**src/rtl/extract_pkg.sv**
```systemverilog
// extract_pkg: shared definitions for the extract block.
//   DWIDTH_DEF / LWIDTH_DEF : default data and index widths
//   state_t                 : extraction FSM state encoding
package extract_pkg;

  localparam int unsigned DWIDTH_DEF = 16;
  localparam int unsigned LWIDTH_DEF = 10;

  typedef enum logic [1:0] {
    IDLE = 2'd0,
    SKIP = 2'd1,
    PASS = 2'd2,
    DONE = 2'd3
  } state_t;

endpackage

```
**src/rtl/extract_ctr.sv**
```systemverilog
// extract_ctr: element index / forward counting for extract.
// Build option: EXTRACT_STRIDE_EN adds the stride input.
// Ports:
//   clk, rst       clock, synchronous active-high reset
//   start          accepted request; loads offset/count (and stride)
//   active         FSM is in SKIP or PASS
//   in_valid       an input element is present this cycle
//   offset, count  extraction window, sampled on start
//   stride         (EXTRACT_STRIDE_EN only) element spacing, 0 means 1
//   hit            current element is to be forwarded
//   last_hit       current element is the count-th forwarded element
module extract_ctr
  import extract_pkg::*;
#(
  parameter int unsigned LWIDTH = LWIDTH_DEF
) (
  input  logic              clk,
  input  logic              rst,
  input  logic              start,
  input  logic              active,
  input  logic              in_valid,
  input  logic [LWIDTH-1:0] offset,
  input  logic [LWIDTH-1:0] count,
`ifdef EXTRACT_STRIDE_EN
  input  logic [LWIDTH-1:0] stride,
`endif
  output logic              hit,
  output logic              last_hit
);

  localparam logic [LWIDTH:0] IDX_ONE = {{LWIDTH{1'b0}}, 1'b1};

  // One extra bit so offset+count and the running index never wrap.
  logic [LWIDTH:0] idx;

`ifdef EXTRACT_STRIDE_EN
  // Next index to forward and number forwarded so far.
  logic [LWIDTH:0]   nxt;
  logic [LWIDTH-1:0] stride_r;
  logic [LWIDTH-1:0] count_r;
  logic [LWIDTH-1:0] fwd;

  always_ff @(posedge clk) begin
    if (rst) begin
      idx      <= '0;
      nxt      <= '0;
      stride_r <= '0;
      count_r  <= '0;
      fwd      <= '0;
    end else if (start) begin
      idx      <= '0;
      nxt      <= {1'b0, offset};
      stride_r <= (stride == '0) ? {{(LWIDTH-1){1'b0}}, 1'b1} : stride;
      count_r  <= count;
      fwd      <= '0;
    end else if (active && in_valid) begin
      idx <= idx + IDX_ONE;
      if (hit) begin
        nxt <= nxt + {1'b0, stride_r};
        fwd <= fwd + {{(LWIDTH-1){1'b0}}, 1'b1};
      end
    end
  end

  always_comb begin
    hit      = active && in_valid && (idx == nxt);
    last_hit = hit && (fwd == (count_r - {{(LWIDTH-1){1'b0}}, 1'b1}));
  end
`else
  logic [LWIDTH:0] offset_r;
  logic [LWIDTH:0] end_r;

  always_ff @(posedge clk) begin
    if (rst) begin
      idx      <= '0;
      offset_r <= '0;
      end_r    <= '0;
    end else if (start) begin
      idx      <= '0;
      offset_r <= {1'b0, offset};
      end_r    <= {1'b0, offset} + {1'b0, count};
    end else if (active && in_valid) begin
      idx <= idx + IDX_ONE;
    end
  end

  // Unit stride: the forwarded window is simply [offset, offset+count).
  always_comb begin
    hit      = active && in_valid && (idx >= offset_r) && (idx < end_r);
    last_hit = hit && ((idx + IDX_ONE) == end_r);
  end
`endif

endmodule

```
**src/rtl/extract.sv**
```systemverilog
// extract: forwards count elements of an input frame starting at offset.
// Build option: EXTRACT_STRIDE_EN adds a stride input (every stride-th
// element from offset is forwarded; stride 0 behaves as 1).
// Ports:
//   clk, rst                    clock, synchronous active-high reset
//   req, offset, count, stride  start pulse and its parameters (IDLE only)
//   in_valid, in_data, in_last  input element stream
//   out_valid, out_data, out_last  registered extracted elements (1 cycle)
//   busy                        FSM not in IDLE
//   done, short_err             completion pulse; short_err = frame ran out
module extract
  import extract_pkg::*;
#(
  parameter int unsigned DWIDTH = DWIDTH_DEF,
  parameter int unsigned LWIDTH = LWIDTH_DEF
) (
  input  logic              clk,
  input  logic              rst,
  input  logic              req,
  input  logic [LWIDTH-1:0] offset,
  input  logic [LWIDTH-1:0] count,
`ifdef EXTRACT_STRIDE_EN
  input  logic [LWIDTH-1:0] stride,
`endif
  input  logic              in_valid,
  input  logic [DWIDTH-1:0] in_data,
  input  logic              in_last,
  output logic              out_valid,
  output logic [DWIDTH-1:0] out_data,
  output logic              out_last,
  output logic              busy,
  output logic              done,
  output logic              short_err
);

  state_t state, state_n;
  logic   short_r, short_n;
  logic   start, active, hit, last_hit;

  assign start  = (state == IDLE) && req;
  assign active = (state == SKIP) || (state == PASS);
  assign busy   = (state != IDLE);

  extract_ctr #(
    .LWIDTH(LWIDTH)
  ) u_ctr (
    .clk      (clk),
    .rst      (rst),
    .start    (start),
    .active   (active),
    .in_valid (in_valid),
    .offset   (offset),
    .count    (count),
`ifdef EXTRACT_STRIDE_EN
    .stride   (stride),
`endif
    .hit      (hit),
    .last_hit (last_hit)
  );

  always_comb begin
    state_n = state;
    short_n = short_r;
    case (state)
      IDLE: begin
        if (req) begin
          short_n = 1'b0;
          state_n = (count == '0) ? DONE : SKIP;
        end
      end
      SKIP, PASS: begin
        // Reaching count wins over a coincident in_last.
        if (last_hit) begin
          state_n = DONE;
          short_n = 1'b0;
        end else if (in_valid && in_last) begin
          state_n = DONE;
          short_n = 1'b1;
        end else if (hit) begin
          state_n = PASS;
        end
      end
      DONE:    state_n = IDLE;
      default: state_n = IDLE;
    endcase
  end

  always_ff @(posedge clk) begin
    if (rst) begin
      state     <= IDLE;
      short_r   <= 1'b0;
      out_valid <= 1'b0;
      out_data  <= '0;
      out_last  <= 1'b0;
      done      <= 1'b0;
      short_err <= 1'b0;
    end else begin
      state     <= state_n;
      short_r   <= short_n;
      out_valid <= hit;
      if (hit) out_data <= in_data;
      out_last  <= hit && (last_hit || in_last);
      done      <= (state == DONE);
      short_err <= (state == DONE) && short_r;
    end
  end

endmodule

```
**config.mk**
```make
export PLATFORM = asap7
export DESIGN_NAME = extract
export DESIGN_NICKNAME = d
export VERILOG_FILES = /design/src/rtl/extract_pkg.sv /design/src/rtl/extract_ctr.sv /design/src/rtl/extract.sv
export SDC_FILE = /design/constraint.sdc
export NUM_CORES = 1
export LEC_CHECK = 0
export ABC_AREA = 1
export BUFFER_PORTS_ARGS = -buffer_cell BUFx2_ASAP7_75t_R
export CAP_MARGIN = 20
export CORE_MARGIN = 1.5
export CORE_UTILIZATION = 55
export CORNER = TC
export DETAILED_ROUTE_END_ITERATION = 10
export PLACE_DENSITY = 0.85
export REMOVE_ABC_BUFFERS = 1
export SETUP_SLACK_MARGIN = 2.0
export SLEW_MARGIN = 15
export SYNTH_ARGS = -nofsm -noshare
export SYNTH_HDL_FRONTEND = slang
export SYNTH_SLANG_ARGS = --single-unit
```
**constraint.sdc**
```tcl
# times in ps, capacitances in fF
create_clock -name clk -period 430 [get_ports clk]
set_input_delay 64.5 -clock clk [delete_from_list [all_inputs] [get_ports clk]]
set_output_delay 64.5 -clock clk [all_outputs]
set_load 1 [all_outputs]
```
**After elaboration in Yosys (flattened, before gate mapping)**

Index checks and enable logic that the tools add are counted.

- Output and inout port bits: 21
- Register bits: 55
- Word-level logic and storage cells: 49
- Input bits: 41

- Add/sub/neg operators: 2
- Eq/ne operators: 7
- Reduce and logical (&&, ||, !) cells: 18
- Mux-type cells: 10
- $lt $le $gt $ge: 2

Operators with widths:

| cell | count |
|---|---|
| adder 10 x 10 -> 11 bit | 1 |
| adder 11 x 1 -> 11 bit (second input constant) | 1 |
| == test 11 bit | 1 |
| >= comparator 11 x 10 -> 1 bit | 1 |
| < comparator 11 bit | 1 |
| zero test 10 bit | 1 |
| two-way mux 2 bit | 5 |
| logical AND 1 bit | 8 |
| case mux 2 bit (3 select lines) | 1 |
| == test 2 bit (second input constant) | 2 |
| != test 4 bit (second input constant) | 1 |
| nonzero test 2 bit | 2 |
| OR reduction 2 bit | 2 |
| two-way mux 1 bit | 3 |
| != test 3 bit (second input constant) | 1 |
| AND reduction 3 bit | 1 |
| == test 2 x 1 -> 1 bit (second input constant) | 1 |
| zero test 2 bit | 1 |
| logical OR 1 bit | 2 |
| != test 2 bit (second input constant) | 1 |
| case mux 1 bit (2 select lines) | 1 |
| AND reduction 2 bit | 1 |

**Longest topological paths before layout**

Gate-level depths: netlist of the first run.

- Depth in word-level cells: 9
- Depth in mapped cells: 14
- Mapped depth without buffers: 13

**Hierarchy**

From an unflattened synthesis of the first run, not the netlist that was laid out.

- Cells, all modules: 443
- Area, all modules: 53.407 um2

By module, submodules not included:

| module | cells an instance | area an instance (um2) | seq. area each (um2) | times used |
|---|---|---|---|---|
| extract_ctr | 314 | 37.704 | 9.331 | 1 |
| extract | 129 | 15.703 | 6.707 | 1 |

**Worst setup path after synthesis of the first run**

OpenSTA, ideal clock, no wires.

- Path kind: input-to-reg
- Start point: in offset[0]
- End point: reg u_ctr.end_r[8]
- Stages: 12
- Setup slack: 120.5 ps
- Buffers on the path: 0
- Library setup time: 19.8 ps
- Data required time: 410.2 ps
- Arrival: 289.7 ps
- Cell sequence: NAND2x1 AOI21x1 OA22x2 FAx1 INVx1 NAND2x1 NAND2x1 NAND2x1 NOR2x1 OA22x2 AO21x1 OAI22x1

- Cells in the longest elaborated chain, start to end: 1

RTL lines:

| what | line | source |
|---|---|---|
| start: declaration | extract.sv:20 | `input logic [LWIDTH-1:0] offset,` |
| adder 10 x 10 -> 11 bit | extract_ctr.sv:81 | `end_r <= {1'b0, offset} + {1'b0, count};` |
| end signal: assignment | extract_ctr.sv:81 |  |
| end: declaration | extract_ctr.sv:71 | `logic [LWIDTH:0] end_r;` |

Every way passes these cells.
A chain may end at the register's enable or synchronous reset.

**Worst setup path after layout of the first run**

- Start point: reg u_ctr.idx[1]
- End point: reg short_r

- Cells in the longest elaborated chain, start to end: 6
- Elaborated cells between the ends (all ways): 11
- Those cells by class: add/sub: 1; order compare: 2; eq/ne: 2; mux: 2; reduce/logical: 4

RTL lines:

| what | line | source |
|---|---|---|
| start: declaration | extract_ctr.sv:34 | `logic [LWIDTH:0] idx;` |
| start signal: assignment | extract_ctr.sv:83 | `idx <= idx + IDX_ONE;` |
| parallel branches: the longest is 3 deep, another holds adder 11 x 1 -> 11 bit | n/a |  |
| logical AND 1 bit * | extract_ctr.sv:90 | `last_hit = hit && ((idx + IDX_ONE) == end_r);` |
| != test 3 bit (no source line) or two-way mux 1 bit (tied branches) | n/a |  |
| AND reduction 3 bit (no source line) or case mux 1 bit (2 select lines) (tied branches) | n/a |  |
| end signal: assignment | extract.sv:99 | `short_r <= short_n;` |
| end: declaration | extract.sv:37 | `logic short_r, short_n;` |

Every way passes the cells marked *.

==> results.sh, run 1 <==
export IMPL_status="finished, final reports clean"
export IMPL_cts_htree_levels=2
export IMPL_leakagePower_uw=0.0497
export IMPL_finalWirelength_um=924
export IMPL_gp_congestion=0.548
export IMPL_p_clk_frac=0.165
export IMPL_synth_async_reset_ratio=0
export IMPL_setup_violations=0
export IMPL_final_fill_count=470
export IMPL_num_antenna_cells=0
export IMPL_rr_startpoint="u_ctr.idx[1]$_SDFFE_PP0P_"
export IMPL_grt_max_degree=27
export IMPL_routed_via_density=6.44
export IMPL_syn_to_final_growth_pct=11.9
export IMPL_grt_use_total=0.0698
export IMPL_ioPinCount=62
export IMPL_clk_latency_ps=61
export IMPL_ys_ff_latch=55
export IMPL_rsz0062_at_grt="no"
export IMPL_drcViolationCount=0
export IMPL_first_pass_iters=2
export IMPL_postCtsResizedCells=0
export IMPL_fin_cells=553
export IMPL_drv_slew=0
export IMPL_grt_overflow=0
export IMPL_slew_headroom=0.607
export IMPL_critPathMaxFanout=9
export IMPL_seq_area_um2=16.0
export IMPL_crit_path_start="u_ctr.idx[1]$_SDFFE_PP0P_"
export IMPL_layout_commonest_cell="INVx1"
export IMPL_first_global_vias=3363
export IMPL_wire_per_inst_um=1.67
export IMPL_fin_crit_sh=0.823
export IMPL_worstPathCellList="NOR2x2, NAND2x2, NOR3x1, INVx1, NOR2x1, NOR2x1, NOR2x1, NAND2x2, OAI21x1, AOI21x1, NAND2x1, AOI21x1"
export IMPL_p_int_uw=344
export IMPL_start_util=0.569
export IMPL_yosysUniqueCellTypes=40
export IMPL_powerDensity_nw_per_um2=9500
export IMPL_seq_area_frac_synth=0.309
export IMPL_cpPeakStageDelay_ps=104
export IMPL_skew_ps=6.76
export IMPL_fin_crit_ps=354
export IMPL_fp_dieW_um=12.7
export IMPL_vdd_drop_max_v=0.00282
export IMPL_cts_made_buffers=5
export IMPL_switchingPower_uw=208
export IMPL_hp_class="in -> reg"
export IMPL_nNetsFinal=525
export IMPL_cpMaxStageDelayCell="DFFHQNx1"
export IMPL_port_buffers=61
export IMPL_clock_root_buffer="BUFx2"
export IMPL_multiInputGateArea_um2=30.7
export IMPL_cts_tree="built"
export IMPL_stdcell_area_um2=58.1
export IMPL_cp_required_ps=477
export IMPL_grt_pass1_wl_um=1550
export IMPL_netlist_area_um2=51.9
export IMPL_worstHoldStart="rst"
export IMPL_worstSetupEndpointType="register"
export IMPL_mostFrequentLayoutCells="INVx1 (78), BUFx2 (66), DFFHQNx1 (55)"
export IMPL_syn_inst=427
export IMPL_drive_gt1_frac=0.356
export IMPL_placed_cells=545
export IMPL_clkSinkCount=55
export IMPL_combPwrFrac=0.433
export IMPL_final_antenna_net_count=0
export IMPL_die_height_um=12.7
export IMPL_die_area_um2=162
export IMPL_path_delay_family="simple AND/OR/NAND/NOR gates"
export IMPL_fin_setup_tns_ps=0
export IMPL_tightest_slew_ps=126
export IMPL_vias=3561
export IMPL_synth_ff_type="DFFHQNx1"
export IMPL_swShare=0.377
export IMPL_avgSynthCellArea_um2=0.122
export IMPL_critPathLaunchType="register"
export IMPL_clk_transition_reported_paths_ps=55
export IMPL_p_seq_frac=0.403
export IMPL_worstPathArrival_ps=401
export IMPL_hold_violations=0
export IMPL_rows=35
export IMPL_postCtsSetupBuffers=0
export IMPL_hpwl_um=755
export IMPL_yosysWarnings=1
export IMPL_cts_max_path_buffers=2
export IMPL_ctsHoldBuffers=0
export IMPL_cp_common_cell="NOR2x1"
export IMPL_core_area_um2=91.3
export IMPL_cap_violations=0
export IMPL_crit_type="reg -> reg"
export IMPL_critPathBufInv=1
export IMPL_whs_ps=14.8
export IMPL_fmax_ghz=2.82
export IMPL_drt_initial_drc_count=59
export IMPL_postPlaceCellArea_um2=57.1
cells by family after synthesis:
| logic type | count (synthesis) | synth area share |
|---|---|---|
| buffers and inverters | 97 | 0.0999 |
| XOR/XNOR | 21 | 0.0651 |
| AND/OR/NAND/NOR | 126 | 0.238 |
| flip-flops | 55 | 0.309 |
| AO/OA/AOI/OAI | 123 | 0.273 |
| adder cells (fa/ha/maj) | 5 | 0.0154 |
final cells by class:
| class | count | share of cell area |
|---|---|---|
| multi-input cells | 275 | 0.529 |
| clock inverters | 2 | 0.00351 |
| inverters | 81 | 0.0620 |
| repair buffers | 64 | 0.0810 |
| flip-flops and latches | 55 | 0.276 |
| clock buffers | 6 | 0.0138 |
| well taps | 70 | 0.0351 |
registers in the layout, summed over array words and instances, names as in the netlist:
signal / flops
u_ctr.offset_r: 10
short_err: 1
done: 1
out_data: 16
u_ctr.end_r: 11
u_ctr.idx: 11
state: 2
short_r: 1
out_last: 1
out_valid: 1
stage by stage:
step                      power [µW]  setup WS, ps  utilization
after floorplan                  424          93.4            -
after detailed placement         468          84.7        0.625
after CTS                        553          79.9        0.636
final                            552          76.0        0.636
after global placement           466          89.1        0.625
after global routing             570          63.7        0.636
per-layer routing:
metal	track usage	routed length, µm	share of wire	up-vias
M1	-	-	-	1480
M2	0.170	394	0.43	1908
M3	0.134	423	0.46	155
M4	0.0204	81	0.088	18
M5	0.0165	24	0.026	0
M6	0	0	0	0
M7	0	0	0	-
worst paths after layout:
check	slack [ps]	cells past startpoint	end
worst max-delay path	76	12	short_r$_SDFFE_PP0P_
worst min-delay path	15	2	state[0]$_SDFFE_PP0P_
worst max register to register	76	12	short_r$_SDFFE_PP0P_
worst min register to register	61	1	u_ctr.end_r[8]$_SDFFE_PP0P_
worst reg2reg max path, delay by kind of cell, from the launching register on:
kind,cells,stage delay [ps]
and+or+nand+nor,8,173
DFF,1,104
buffers and inverters,1,16
AOI/OAI and AO/OA,3,48
power groups by stage:
stage                     Clock (µW)  Combinational (µW)  Sequential [µW]
after global placement             0                 236              230
after CTS                       91.2                 240              222
after floorplan                    0                 196              228
final                           90.9                 239              222
after global routing            95.1                 251              224
after detailed placement           0                 239              230
cells in the mapped netlist (5+ instances only):
master | number | area share
AO22x1 | 17 | 0.043
NAND2x1 | 35 | 0.059
NOR2x1 | 43 | 0.072
AND3x1 | 9 | 0.015
NAND2x2 | 5 | 0.014
INVx1 | 78 | 0.066
OA21x2 | 40 | 0.079
DFFHQNx1 | 55 | 0.31
XNOR2x2 | 5 | 0.015
AO21x1 | 10 | 0.017
AOI21x1 | 20 | 0.045
OAI21x1 | 17 | 0.038
BUFx2 | 9 | 0.013
BUFx6f | 5 | 0.014
OR2x2 | 7 | 0.012
AND2x2 | 10 | 0.017
XOR2x2 | 15 | 0.046
Note: power is estimated with default switching activity, not from simulation.
==> inputs of run 2 (changes only) <==
--- a/config.mk
+++ b/config.mk
@@ -9,10 +9,10 @@
 export BUFFER_PORTS_ARGS = -buffer_cell BUFx2_ASAP7_75t_R
 export CAP_MARGIN = 20
 export CORE_MARGIN = 1.5
-export CORE_UTILIZATION = 55
+export CORE_UTILIZATION = 52
 export CORNER = TC
 export DETAILED_ROUTE_END_ITERATION = 10
-export PLACE_DENSITY = 0.85
+export PLACE_DENSITY = 0.84
 export REMOVE_ABC_BUFFERS = 1
 export SETUP_SLACK_MARGIN = 2.0
 export SLEW_MARGIN = 15
==> constraint.sdc (replaced) <==
# times in ps, capacitances in fF
create_clock -name clk -period 310 [get_ports clk]
set_input_delay 46.5 -clock clk [delete_from_list [all_inputs] [get_ports clk]]
set_output_delay 46.5 -clock clk [all_outputs]
set_load 1 [all_outputs]
==> run 2 against run 1 <==
The run now ends with setup timing unresolved. Design area is 7.3% higher. Critical path depth grew 1. Combinational power increased by 56%. Largest power group unchanged. Highest routed layer unchanged. Critical path type unchanged.
==> results.sh, run 2 (synthesis results as in run 1) <==
export IMPL_leakagePower_uw=0.0571
export IMPL_powerDensity_nw_per_um2=12900
export IMPL_grt_pass1_wl_um=1620
export IMPL_vias=3832
export IMPL_stdcell_area_um2=62.3
export IMPL_drt_initial_drc_count=61
export IMPL_cpPeakStageDelay_ps=77
export IMPL_fp_dieW_um=13.0
export IMPL_core_area_um2=96.6
export IMPL_cap_violations=0
export IMPL_drive_gt1_frac=0.420
export IMPL_cts_made_buffers=5
export IMPL_start_util=0.538
export IMPL_nNetsFinal=566
export IMPL_gp_congestion=0.547
export IMPL_hpwl_um=802
export IMPL_wire_per_inst_um=1.66
export IMPL_placed_cells=568
export IMPL_grt_use_total=0.0720
export IMPL_vdd_drop_max_v=0.00498
export IMPL_critPathLaunchType="register"
export IMPL_swShare=0.372
export IMPL_p_int_uw=503
export IMPL_place_ws_ps=-8.28
export IMPL_postPlaceCellArea_um2=59.2
export IMPL_finalWirelength_um=987
export IMPL_rows=36
export IMPL_fin_cells=596
export IMPL_final_fill_count=512
export IMPL_die_height_um=13.0
export IMPL_cp_required_ps=356
export IMPL_fin_crit_sh=1.01
export IMPL_mostFrequentLayoutCells="INVx1 (78), BUFx2 (73), DFFHQNx1 (51)"
export IMPL_first_global_vias=3646
export IMPL_cts_tree="built"
export IMPL_clkSinkCount=55
export IMPL_fin_util=0.646
export IMPL_grt_overflow=0
export IMPL_status="complete, but fails checks"
export IMPL_switchingPower_uw=299
export IMPL_grt_max_degree=20
export IMPL_critPathMaxFanout=4
export IMPL_p_seq_frac=0.377
export IMPL_cpMaxStageDelayCell="DFFHQNx2"
export IMPL_clk_transition_reported_paths_ps=55
export IMPL_drcViolationCount=0
export IMPL_worstSetupEndpointType="register"
export IMPL_cts_htree_levels=2
export IMPL_combPwrFrac=0.466
export IMPL_worstPathCellList="BUFx6f, XNOR2x1, BUFx3, AOI21x1, NAND2x1, NAND2x1, NAND2x1, NOR2x1, NAND2x2, OAI21x1, AOI21x1, BUFx3, AOI21x1"
export IMPL_clock_root_buffer="BUFx2"
export IMPL_die_area_um2=169
export IMPL_rsz0062_at_grt="yes"
export IMPL_layout_setup_ws_ps=-3.93
export IMPL_port_buffers=61
export IMPL_clk_latency_ps=62
export IMPL_reg_largest_list="out_data (16), u_ctr.end_r (11), u_ctr.idx (11)"
export IMPL_ioPinCount=62
export IMPL_largest_register_ffs=16
export IMPL_violations="setup timing"
export IMPL_fmax_ghz=3.19
export IMPL_worstPathArrival_ps=360
export IMPL_hp_class="in -> reg"
export IMPL_cts_max_path_buffers=2
export IMPL_setup_violations=9
export IMPL_num_antenna_cells=0
export IMPL_top_register="out_data"
export IMPL_total_power_uw=802
export IMPL_slew_headroom=0.736
export IMPL_fin_crit_ps=314
export IMPL_routed_via_density=6.43
export IMPL_skew_ps=6.85
export IMPL_syn_to_final_growth_pct=20.0
export IMPL_crit_type="reg -> reg"
export IMPL_hold_violations=0
export IMPL_first_pass_iters=4
export IMPL_drv_slew=0
export IMPL_layout_commonest_cell="INVx1"
export IMPL_final_antenna_net_count=0
export IMPL_tightest_slew_ps=84.4
export IMPL_p_clk_frac=0.157
-- run 2: cell count changes in the layout (fill, tap and decap cells not counted), moves of 4 or more --
cell      before  now
BUFx2         66   73
DFFHQNx2       0    4
DFFHQNx1      55   51
BUFx6f         0    6
BUFx3          3   30
-- run 2: per-layer routing --
| metal | global-route usage | wire (µm) |
|---|---|---|
| M2 | 0.166 | 395 |
| M3 | 0.148 | 473 |
| M4 | 0.0193 | 95 |
| M7 | 0 | 0 |
| M6 | 0 | 0 |
| M5 | 0.0152 | 23 |
-- run 2: worst max-delay path, delay by kind of cell, from the launching register on --
| kind | cells | cell delay (ps) |
|---|---|---|
| xor gates and xnor gates | 1 | 24 |
| buffers and inverters | 3 | 74 |
| and+or+nand+nor | 5 | 70 |
| AOI/OAI and AO/OA | 4 | 54 |
| DFF | 1 | 76 |
-- run 2: cell type report --
| type | instances | area (µm²) | share of cell area |
|---|---|---|---|
| Inverter | 81 | 3.60 | 0.0578 |
| Clock buffer | 6 | 0.802 | 0.0129 |
| Tap cell | 72 | 2.10 | 0.0337 |
| Clock inverter | 2 | 0.204 | 0.00327 |
| Sequential cell | 55 | 16.1 | 0.258 |
| Timing Repair Buffer | 105 | 8.57 | 0.138 |
| Multi-Input combinational cell | 275 | 31.0 | 0.497 |
-- run 2: path summary, 6_finish.rpt --
check                         startpoint                           end  cells past startpoint  slack (ps)
max            u_ctr.idx[4]$_SDFFE_PP0P_         state[0]$_SDFFE_PP0P_                     13          -4
min                             count[9]  u_ctr.end_r[10]$_SDFFE_PP0P_                      3           2
max reg2reg    u_ctr.idx[4]$_SDFFE_PP0P_         state[0]$_SDFFE_PP0P_                     13          -4
min reg2reg  u_ctr.end_r[8]$_SDFFE_PP0P_   u_ctr.end_r[8]$_SDFFE_PP0P_                      1          60
-- run 2: per-stage QoR --
step           setup TNS, ps  hold WS, ps
2_1_floorplan          -28.4         41.2
3_3_place_gp           -7.75         60.5
3_5_place_dp           -83.8         60.9
4_1_cts                -8.33        0.107
5_1_grt                 -206         1.15
6_report               -8.35         1.92
-- run 2: power groups by stage --
stage                     combinational [µW]  sequential (µW)  clock, µW
after CTS                                367              302        127
after global routing                     391              305        132
after floorplan                          272              316          0
after global placement                   356              312          0
final                                    373              303        126
after detailed placement                 361              313          0
-- run 2: what timing repair did --
action,CTS,global route
gates cloned,1,0
hold endpoints to repair,6,2
gates resized for setup,8,1
pin swaps,7,9
setup buffers,7,5
hold buffers,5,2
setup endpoints to repair,18,19
